--- src/rtl/clock_time_core_if.sv ---
// +----------------------------------------------------------------------+
// | clock_time_core_if : button inputs and display-facing outputs         |
// | Rev 1.0                                                              |
// +----------------------------------------------------------------------+
`default_nettype none

interface clock_time_core_if;
  logic        btn_mode;
  logic        btn_inc;
  logic [11:0] data_show;
  logic [2:0]  byte_status;
  logic [5:0]  seconds;
  logic [1:0]  mode;
  logic        sec_tick;

  modport master (
    output btn_mode, btn_inc,
    input  data_show, byte_status, seconds, mode, sec_tick
  );

  modport slave (
    input  btn_mode, btn_inc,
    output data_show, byte_status, seconds, mode, sec_tick
  );
endinterface

`default_nettype wire

--- src/rtl/clock_time_core.sv ---
// +----------------------------------------------------------------------+
// | clock_time_core : h/m/s timekeeping, two-button set FSM, scan phase   |
// | Optional macro AUTO_REPEAT_EN enables held-button auto-repeat. Rev 1.0|
// +----------------------------------------------------------------------+
`default_nettype none

module clock_time_core #(
  parameter int TICK_DIV   = 1000,
  parameter int SCAN_DIV   = 16,
  parameter int REPEAT_DIV = 256
) (
  input  wire logic         clock,
  input  wire logic         reset,
  clock_time_core_if.slave  bus
);

  localparam int PW = (TICK_DIV > 2) ? $clog2(TICK_DIV) : 1;

  typedef enum logic [1:0] {
    RUN      = 2'd0,
    SET_HOUR = 2'd1,
    SET_MIN  = 2'd2
  } state_t;

  state_t          state;
  state_t          state_next;
  logic            btn_mode_q;
  logic            btn_inc_q;
  logic [PW-1:0]   prescaler;
  logic [4:0]      hours;
  logic [5:0]      minutes;
  logic [5:0]      seconds;
  logic            sec_tick;
  logic [2:0]      byte_status;

  logic mode_press;
  logic inc_press;
  logic inc_req;
  logic tick;
  logic tick_take;
  logic inc_hour;
  logic inc_min;
  logic leave_set;

  assign mode_press = bus.btn_mode & ~btn_mode_q;
  assign inc_press  = bus.btn_inc  & ~btn_inc_q;
  assign tick       = (prescaler == PW'(TICK_DIV - 1));

`ifdef AUTO_REPEAT_EN
  localparam int RW = $clog2(2 * REPEAT_DIV);

  logic          rpt_active;
  logic [RW-1:0] rpt_cnt;
  logic          rpt_fire;

  assign rpt_fire = rpt_active && bus.btn_inc && (rpt_cnt == RW'(2 * REPEAT_DIV - 1));
  assign inc_req  = inc_press | rpt_fire;

  // After the first repeat the counter reloads halfway, so later repeats come every REPEAT_DIV cycles.
  always_ff @(posedge clock) begin
    if (reset || state == RUN || mode_press || !bus.btn_inc) begin
      rpt_active <= 1'b0;
      rpt_cnt    <= '0;
    end else if (inc_press) begin
      rpt_active <= 1'b1;
      rpt_cnt    <= '0;
    end else if (rpt_active) begin
      rpt_cnt <= rpt_fire ? RW'(REPEAT_DIV) : rpt_cnt + RW'(1);
    end
  end
`else
  logic unused_repeat_div;

  assign unused_repeat_div = (REPEAT_DIV > 0);
  assign inc_req           = inc_press;
`endif

  always_ff @(posedge clock) begin
    if (reset) begin
      state <= RUN;
    end else begin
      state <= state_next;
    end
  end

  // A mode press always wins: it swallows a same-cycle tick or increment.
  always_comb begin
    state_next = state;
    tick_take  = 1'b0;
    inc_hour   = 1'b0;
    inc_min    = 1'b0;
    leave_set  = 1'b0;
    case (state)
      RUN: begin
        if (mode_press) state_next = SET_HOUR;
        else            tick_take  = tick;
      end
      SET_HOUR: begin
        if (mode_press) state_next = SET_MIN;
        else            inc_hour   = inc_req;
      end
      SET_MIN: begin
        if (mode_press) begin
          state_next = RUN;
          leave_set  = 1'b1;
        end else begin
          inc_min = inc_req;
        end
      end
      default: state_next = RUN;
    endcase
  end

  always_ff @(posedge clock) begin
    if (reset) begin
      btn_mode_q <= 1'b1;
      btn_inc_q  <= 1'b1;
      prescaler  <= '0;
      hours      <= '0;
      minutes    <= '0;
      seconds    <= '0;
      sec_tick   <= 1'b0;
    end else begin
      btn_mode_q <= bus.btn_mode;
      btn_inc_q  <= bus.btn_inc;
      sec_tick   <= tick_take;

      if (state == RUN && !mode_press) begin
        prescaler <= tick ? '0 : prescaler + PW'(1);
      end
      if (leave_set) begin
        prescaler <= '0;
        seconds   <= '0;
      end

      if (tick_take) begin
        if (seconds == 6'd59) begin
          seconds <= '0;
          if (minutes == 6'd59) begin
            minutes <= '0;
            hours   <= (hours == 5'd23) ? 5'd0 : hours + 5'd1;
          end else begin
            minutes <= minutes + 6'd1;
          end
        end else begin
          seconds <= seconds + 6'd1;
        end
      end

      if (inc_hour) hours   <= (hours == 5'd23)   ? 5'd0 : hours + 5'd1;
      if (inc_min)  minutes <= (minutes == 6'd59) ? 6'd0 : minutes + 6'd1;
    end
  end

  generate
    if (SCAN_DIV == 1) begin : g_scan_every_cycle
      always_ff @(posedge clock) begin
        if (reset) byte_status <= '0;
        else       byte_status <= byte_status + 3'd1;
      end
    end else begin : g_scan_divided
      localparam int SW = $clog2(SCAN_DIV);
      logic [SW-1:0] scan_div;

      always_ff @(posedge clock) begin
        if (reset) begin
          scan_div    <= '0;
          byte_status <= '0;
        end else if (scan_div == SW'(SCAN_DIV - 1)) begin
          scan_div    <= '0;
          byte_status <= byte_status + 3'd1;
        end else begin
          scan_div <= scan_div + SW'(1);
        end
      end
    end
  endgenerate

  assign bus.data_show   = {1'b0, hours, minutes};
  assign bus.byte_status = byte_status;
  assign bus.seconds     = seconds;
  assign bus.mode        = state;
  assign bus.sec_tick    = sec_tick;

endmodule

`default_nettype wire

--- src/flat_wrapper.sv ---
// flat-port wrapper written by rule: the top's interface ports become plain ports
module clock_time_core_flat 
#(
  parameter int TICK_DIV   = 1000,
  parameter int SCAN_DIV   = 16,
  parameter int REPEAT_DIV = 256
)
  (clock, reset, bus_btn_mode, bus_btn_inc, bus_data_show, bus_byte_status, bus_seconds, bus_mode, bus_sec_tick);
  clock_time_core_if bus_i ();
  input  wire logic clock;
  input  wire logic reset;
  input wire logic [$bits(bus_i.btn_mode)-1:0] bus_btn_mode;
  input wire logic [$bits(bus_i.btn_inc)-1:0] bus_btn_inc;
  output wire logic [$bits(bus_i.data_show)-1:0] bus_data_show;
  output wire logic [$bits(bus_i.byte_status)-1:0] bus_byte_status;
  output wire logic [$bits(bus_i.seconds)-1:0] bus_seconds;
  output wire logic [$bits(bus_i.mode)-1:0] bus_mode;
  output wire logic [$bits(bus_i.sec_tick)-1:0] bus_sec_tick;
  assign bus_i.btn_mode = bus_btn_mode;
  assign bus_i.btn_inc = bus_btn_inc;
  assign bus_data_show = bus_i.data_show;
  assign bus_byte_status = bus_i.byte_status;
  assign bus_seconds = bus_i.seconds;
  assign bus_mode = bus_i.mode;
  assign bus_sec_tick = bus_i.sec_tick;
  clock_time_core #(.TICK_DIV(TICK_DIV), .SCAN_DIV(SCAN_DIV), .REPEAT_DIV(REPEAT_DIV)) u_core (.clock(clock), .reset(reset), .bus(bus_i));
endmodule
--- config.mk ---
export PLATFORM = asap7
export DESIGN_NAME = clock_time_core_flat
export DESIGN_NICKNAME = d
export VERILOG_FILES = /design/src/rtl/clock_time_core_if.sv /design/src/rtl/clock_time_core.sv /design/src/flat_wrapper.sv
export SDC_FILE = /design/constraint.sdc
export NUM_CORES = 1
export LEC_CHECK = 0
export BUFFER_PORTS_ARGS = -buffer_cell BUFx2_ASAP7_75t_R
export CAP_MARGIN = 20
export CORE_MARGIN = 1.5
export CORE_UTILIZATION = 62
export CORNER = BC
export DETAILED_ROUTE_END_ITERATION = 8
export GPL_TIMING_DRIVEN = 0
export PLACE_DENSITY = 0.92
export SYNTH_ARGS = -nofsm -noshare
export SYNTH_HDL_FRONTEND = slang
export SYNTH_SLANG_ARGS = --single-unit
--- constraint.sdc ---
# times in ps, capacitances in fF
create_clock -name clock -period 693 [get_ports clock]
set_input_delay 69.3 -clock clock [delete_from_list [all_inputs] [get_ports clock]]
set_output_delay 69.3 -clock clock [all_outputs]
set_load 3 [all_outputs]
==> impl_metrics.tcl, run 1 <==
set metrics [dict create \
    r2r-start "u_core.bus.mode[0]" \
    post-cts-setup-buffer-count 0 \
    rsz0062_at_grt "no" \
    grt_usage_pct 6.16 \
    ctsHtreeMaxLevel 2 \
    syn_area_sq_um 28.1 \
    cts_resized 0 \
    drc 0 \
    cp.arrival_ps 273 \
    ant_nets 0 \
    critPathCaptureType "flip-flop" \
    ys_types 29 \
    whs_path_depth 1 \
    whs_ps 40.8 \
    cts_buffers 5 \
    vdd_drop_max_uv 989 \
    post_drt_wl_per_cell_microns 1.49 \
    synth.top_cells.by_area "DFFHQNx1 (41%), OR3x1 (6.9%), NAND2x1 (5.6%)" \
    finalCritPeriodShare_pct 35.1 \
    grt_pass1_wl_microns 784 \
    syn_avg_cell_area_sq_um 0.125 \
    hp-start "u_core.bus.seconds[5]" \
    finalClockSkew_ps 3.38 \
    dieWidth_microns 9.73 \
    area_growth_pct 14.5 \
    hold_class "flip-flop to flip-flop" \
    routed_via_density 6.44 \
    num_vias 1971 \
    antennaDiodeCount 0 \
    dieArea_sq_um 94.6 \
    drive_gt1_share_pct 34.9 \
    cts_tree "built" \
    core_sq_um 43.4 \
    worst-setup-path-type "flip-flop to flip-flop" \
    final_common_cell "DFFHQNx1" \
    grt-ovfl-total 0 \
    leakagePower_nw 20.6 \
    utilization_pct 74.1 \
    initial_core_util_pct 64.7 \
    r2r.worst_path.cells 6 \
    port-buffer-count 26 \
    fin_crit_ps 243 \
    worst_pin_slew_ps 50.6 \
    cp.required_ps 722 \
    maxCapViolCount 0 \
    synth_area_leader_cell "DFFHQNx1" \
    grt_pass1_vias 1857 \
    rows 24 \
    setup_viol 0 \
    synth_seq_area_share_pct 40.5 \
    cts.sinks 39 \
    max_clock_freq_mhz 4110 \
    synthCells 224 \
    ios 28 \
    cp_max_fo 7 \
    first_iter_violations 28 \
    first_pass_iters 3 \
    status "finished clean" \
    synth-seq-cells 39 \
    clock_path_buffers 2 \
    drv_slew 0 \
    drt_wl_total_microns 455 \
    syn_nets 228 \
    netlist.area_leader.share_pct 40.5 \
    design_power_total_w 0.000154 \
    slew_headroom_pct 84.2 \
    fin_setup_tns_ps 0 \
    fin_nets 261 \
    cp-startpoint "u_core.bus.mode[0]" \
    grt_max_degree 13 \
    hpwlAfterDp_microns 348 \
    ys_warn_count 1 \
    hold_violations 0 \
    clk_pin_slew_worst_paths_ps 27 \
    postCtsHoldBufs 0 \
    fillCellCount 219 \
    layout_common_cells "DFFHQNx1 (39), BUFx2 (36), INVx1 (29)" \
    power_density_mw_per_mm2 4800 \
    worstSkewPairLatency_ps 40 \
    critPathLaunchType "flip-flop" \
    place_congestion 0.510 \
    root_buffer "BUFx2" \
    die_y_microns 9.73 \
]
-- worst paths after layout --
path	end	slack, ps
setup reg to reg	u_core.bus.seconds[5]	450
setup / recovery	u_core.bus.seconds[5]	450
hold / removal	u_core.bus.seconds[5]	41
hold reg to reg	u_core.bus.seconds[5]	41
-- where the power goes --
group	internal, W	switching [W]
registers	0.0000869	0.00000271
logic	0.00000585	0.00000587
clock network	0.0000238	0.0000293
total	0.000117	0.0000378
-- cells in the mapped netlist --
cell / n
AOI22x1: 1
AND2x2: 10
TIELOx1: 1
DFFHQNx1: 39
OA21x2: 13
INVx5: 1
OR5x1: 4
AO21x1: 6
XOR2x2: 3
AOI21x1: 7
OR2x2: 9
INVx3: 1
AND5x1: 1
NOR3x1: 1
OR3x1: 22
OR4x1: 10
BUFx6f: 2
NAND2x1: 18
OA211x2: 6
AND3x1: 13
OR4x2: 1
OAI21x1: 7
BUFx4f: 1
INVx1: 29
NOR2x1: 7
AND4x1: 2
XNOR2x2: 3
AND2x4: 1
BUFx2: 5
-- state kept, by name, summed over array words and instances, names as in the netlist --
| register | count |
|---|---|
| u_core.btn_inc_q | 1 |
| u_core.bus.seconds | 6 |
| u_core.bus.mode | 2 |
| u_core.g_scan_divided.scan_div | 4 |
| u_core.bus.sec_tick | 1 |
| u_core.bus.byte_status | 3 |
| u_core.minutes | 6 |
| u_core.btn_mode_q | 1 |
| u_core.hours | 5 |
| u_core.prescaler | 10 |
-- worst max-delay path, stage by stage (launching register included) --
cell and delay (ps):
DFFHQNx1 58, INVx3 15, OR5x1 40, OR4x2 42
OR3x1 33, OR4x1 31, AOI22x1 11
-- per-stage QoR --
step	std cells	instance area (sq um)	setup WS, ps
finish	306	32.1	450
floorplan	224	28.1	444
detailed placement	298	31.4	417
global placement	298	31.4	418
CTS	306	32.1	452
global route	306	32.1	444
-- final cells by class --
cell class	instances	area, sq um	share of cell area [%]
tap	48	1.40	4.35
timing repair buffer	26	1.90	5.90
buffer	8	0.773	2.40
multi-input combinational	145	14.4	44.9
clock buffer	7	0.714	2.22
clock inverter	1	0.0729	0.227
inverter	31	1.44	4.49
tie	1	0.0437	0.136
sequential	39	11.4	35.4
-- routing by layer --
metal	wire, microns	vias up	GRT usage (%)
M6	0	0	0
M5	15	0	2.30
M7	0	-	0
M2	184	1053	12.9
M4	29	21	2.68
M3	225	77	12.0
M1	-	820	-
-- cell families after synthesis --
family	Yosys count	synth area share, %
simple gates	99	32.6
flops	39	40.5
buf+inv	39	7.90
compound gates	40	15.4
xor+xnor	6	3.43
other cells	1	0.156
Note: power is estimated with default switching activity, not from simulation.
==> run 2: changes to the inputs <==
Settings changed: CORE_UTILIZATION 62 to 57, PLACE_DENSITY 0.92 to 0.86.
Clock period 693 ps to 244 ps, I/O delays scaled along.
==> impl_metrics.tcl, run 2 (synthesis gave the netlist of run 1 again) <==
set metrics [dict create \
    final_common_cell "BUFx2" \
    grt_pass1_vias 1796 \
    drc 0 \
    fin_crit_ps 238 \
    grt_pass1_wl_microns 799 \
    rows 25 \
    ios 28 \
    p_comb_share_pct 7.7 \
    hpwlAfterDp_microns 349 \
    crit_path_cell_trace "AND2x4 > OR5x1 > OR4x2 > OR3x2 > OR4x1 > AOI22x1" \
    die_y_microns 10.0 \
    cp-startpoint "u_core.btn_mode_q" \
    power_frac_seq_pct 58.9 \
    pre_cts_slack_ps 5.65 \
    critPathCaptureType "flip-flop" \
    worstSkewPairLatency_ps 39 \
    final_cell_area_sq_um 32.3 \
    setup_viol 0 \
    grt-ovfl-total 0 \
    cts_tree "built" \
    regMostFlops "u_core.prescaler" \
    switching_share_pct 23.8 \
    largest_reg_flops 10 \
    drt_wl_total_microns 457 \
    fin_nets 262 \
    dieArea_sq_um 100 \
    status "finished clean" \
    drive_gt1_share_pct 35.9 \
    finalCritPeriodShare_pct 97.6 \
    max_clock_freq_mhz 4200 \
    root_buffer "BUFx2" \
    slew_headroom_pct 85.4 \
    crit_slowest_cell "DFFHQNx1" \
    post-cts-setup-buffer-count 0 \
    power_density_mw_per_mm2 13400 \
    dieWidth_microns 10.0 \
    antennaDiodeCount 0 \
    cp.arrival_ps 267 \
    internal-power_w 0.000330 \
    fin_setup_tns_ps 0 \
    hold_violations 0 \
    drv_slew 0 \
    grt_max_degree 12 \
    ctsHtreeMaxLevel 2 \
    cp_max_fo 6 \
    cts_buffers 5 \
    routed_via_density 6.39 \
    cts.sinks 39 \
    switching_power_w 0.000103 \
    r2r-start "u_core.btn_mode_q" \
    top_regs "u_core.prescaler: 10 flops, u_core.bus.seconds: 6 flops, u_core.minutes: 6 flops" \
    timing.final.ws_setup_ps 5.77 \
    worst-setup-path-type "flip-flop to flip-flop" \
    maxCapViolCount 0 \
    post_drt_wl_per_cell_microns 1.48 \
    slowest_delay_ps 47 \
    core_sq_um 47.0 \
    hp-start "bus_btn_mode" \
    fillCellCount 257 \
    clk_pin_slew_worst_paths_ps 24 \
    p_clk_share_pct 33.4 \
    first_pass_iters 3 \
    initial_core_util_pct 59.7 \
    grt_usage_pct 5.99 \
    ant_nets 0 \
    clock_path_buffers 2 \
    first_iter_violations 26 \
    rsz0062_at_grt "no" \
    leakagePower_nw 20.7 \
    hold_class "input port to flip-flop" \
    vdd_drop_max_uv 2810 \
    area_growth_pct 15.0 \
    cp.required_ps 273 \
    dpl-instance-area_sq_um 31.4 \
    layout_common_cells "BUFx2 (39), DFFHQNx1 (38), INVx1 (29)" \
    place_congestion 0.502 \
    critPathLaunchType "flip-flop" \
    worst_pin_slew_ps 46.7 \
    port-buffer-count 26 \
    num_vias 1974 \
    finalClockSkew_ps 3.52 \
]
-- run 2: worst paths after layout --
check	to	slack, ps	cells after the start
setup reg to reg	u_core.bus.seconds[5]	6	6
setup / recovery	u_core.bus.seconds[5]	6	6
hold / removal	u_core.btn_mode_q	3	2
hold reg to reg	u_core.bus.seconds[5]	41	1
-- run 2: critical path, delay by kind of cell, from the launching register on --
kind / cells / cell delay [ps]
AO/OA/AOI/OAI: 1 / 11
flip-flops: 1 / 47
AND/OR/NAND/NOR: 5 / 169
-- run 2: area by class of cell --
cell class              count  area [sq um]  area share (%)
repair buffers             27          1.97            6.10
tie cells                   1        0.0437           0.136
multi-input cells         145          14.4            44.8
flip-flops and latches     39          11.4            35.3
plain buffers               8         0.773            2.39
well taps                  50          1.46            4.52
inverters                  31          1.44            4.47
clock buffers               8         0.744            2.30
-- run 2: power by group through the flow --
stage / Clock [W] / Combinational (W) / Sequential, W
after floorplan: 0 / 0.0000273 / 0.000263
after global placement: 0 / 0.0000328 / 0.000264
after detailed placement: 0 / 0.0000331 / 0.000264
after CTS: 0.000146 / 0.0000336 / 0.000255
after global routing: 0.000152 / 0.0000351 / 0.000255
final: 0.000145 / 0.0000333 / 0.000255
-- run 2: through the flow --
stage | power, W | hold slack, ps | std cells | utilization (%)
6_report | 0.000433 | 2.57 | 309 | 68.6
5_1_grt | 0.000442 | 0.237 | 309 | 68.6
4_1_cts | 0.000434 | 1.80 | 309 | 68.6
3_5_place_dp | 0.000297 | 40.4 | 300 | 66.8
3_3_place_gp | 0.000297 | 40.2 | 300 | 66.8
2_1_floorplan | 0.000291 | 29.6 | 224 | -
-- run 2: metal layers --
layer	wire length (microns)	GRT usage, %	vias up
M1	-	-	822
M2	189	14.2	1037
M3	215	10.9	95
M4	35	2.47	20
M5	16	1.68	0
M6	0	0	0
M7	0	0	-
-- run 2: repair_timing --
item / in CTS / in global routing
hold buffers: 1 / 0
endpoints found under the hold margin: 1 / 0
setup endpoints to repair: 0 / 3
gates resized for setup: 0 / 2
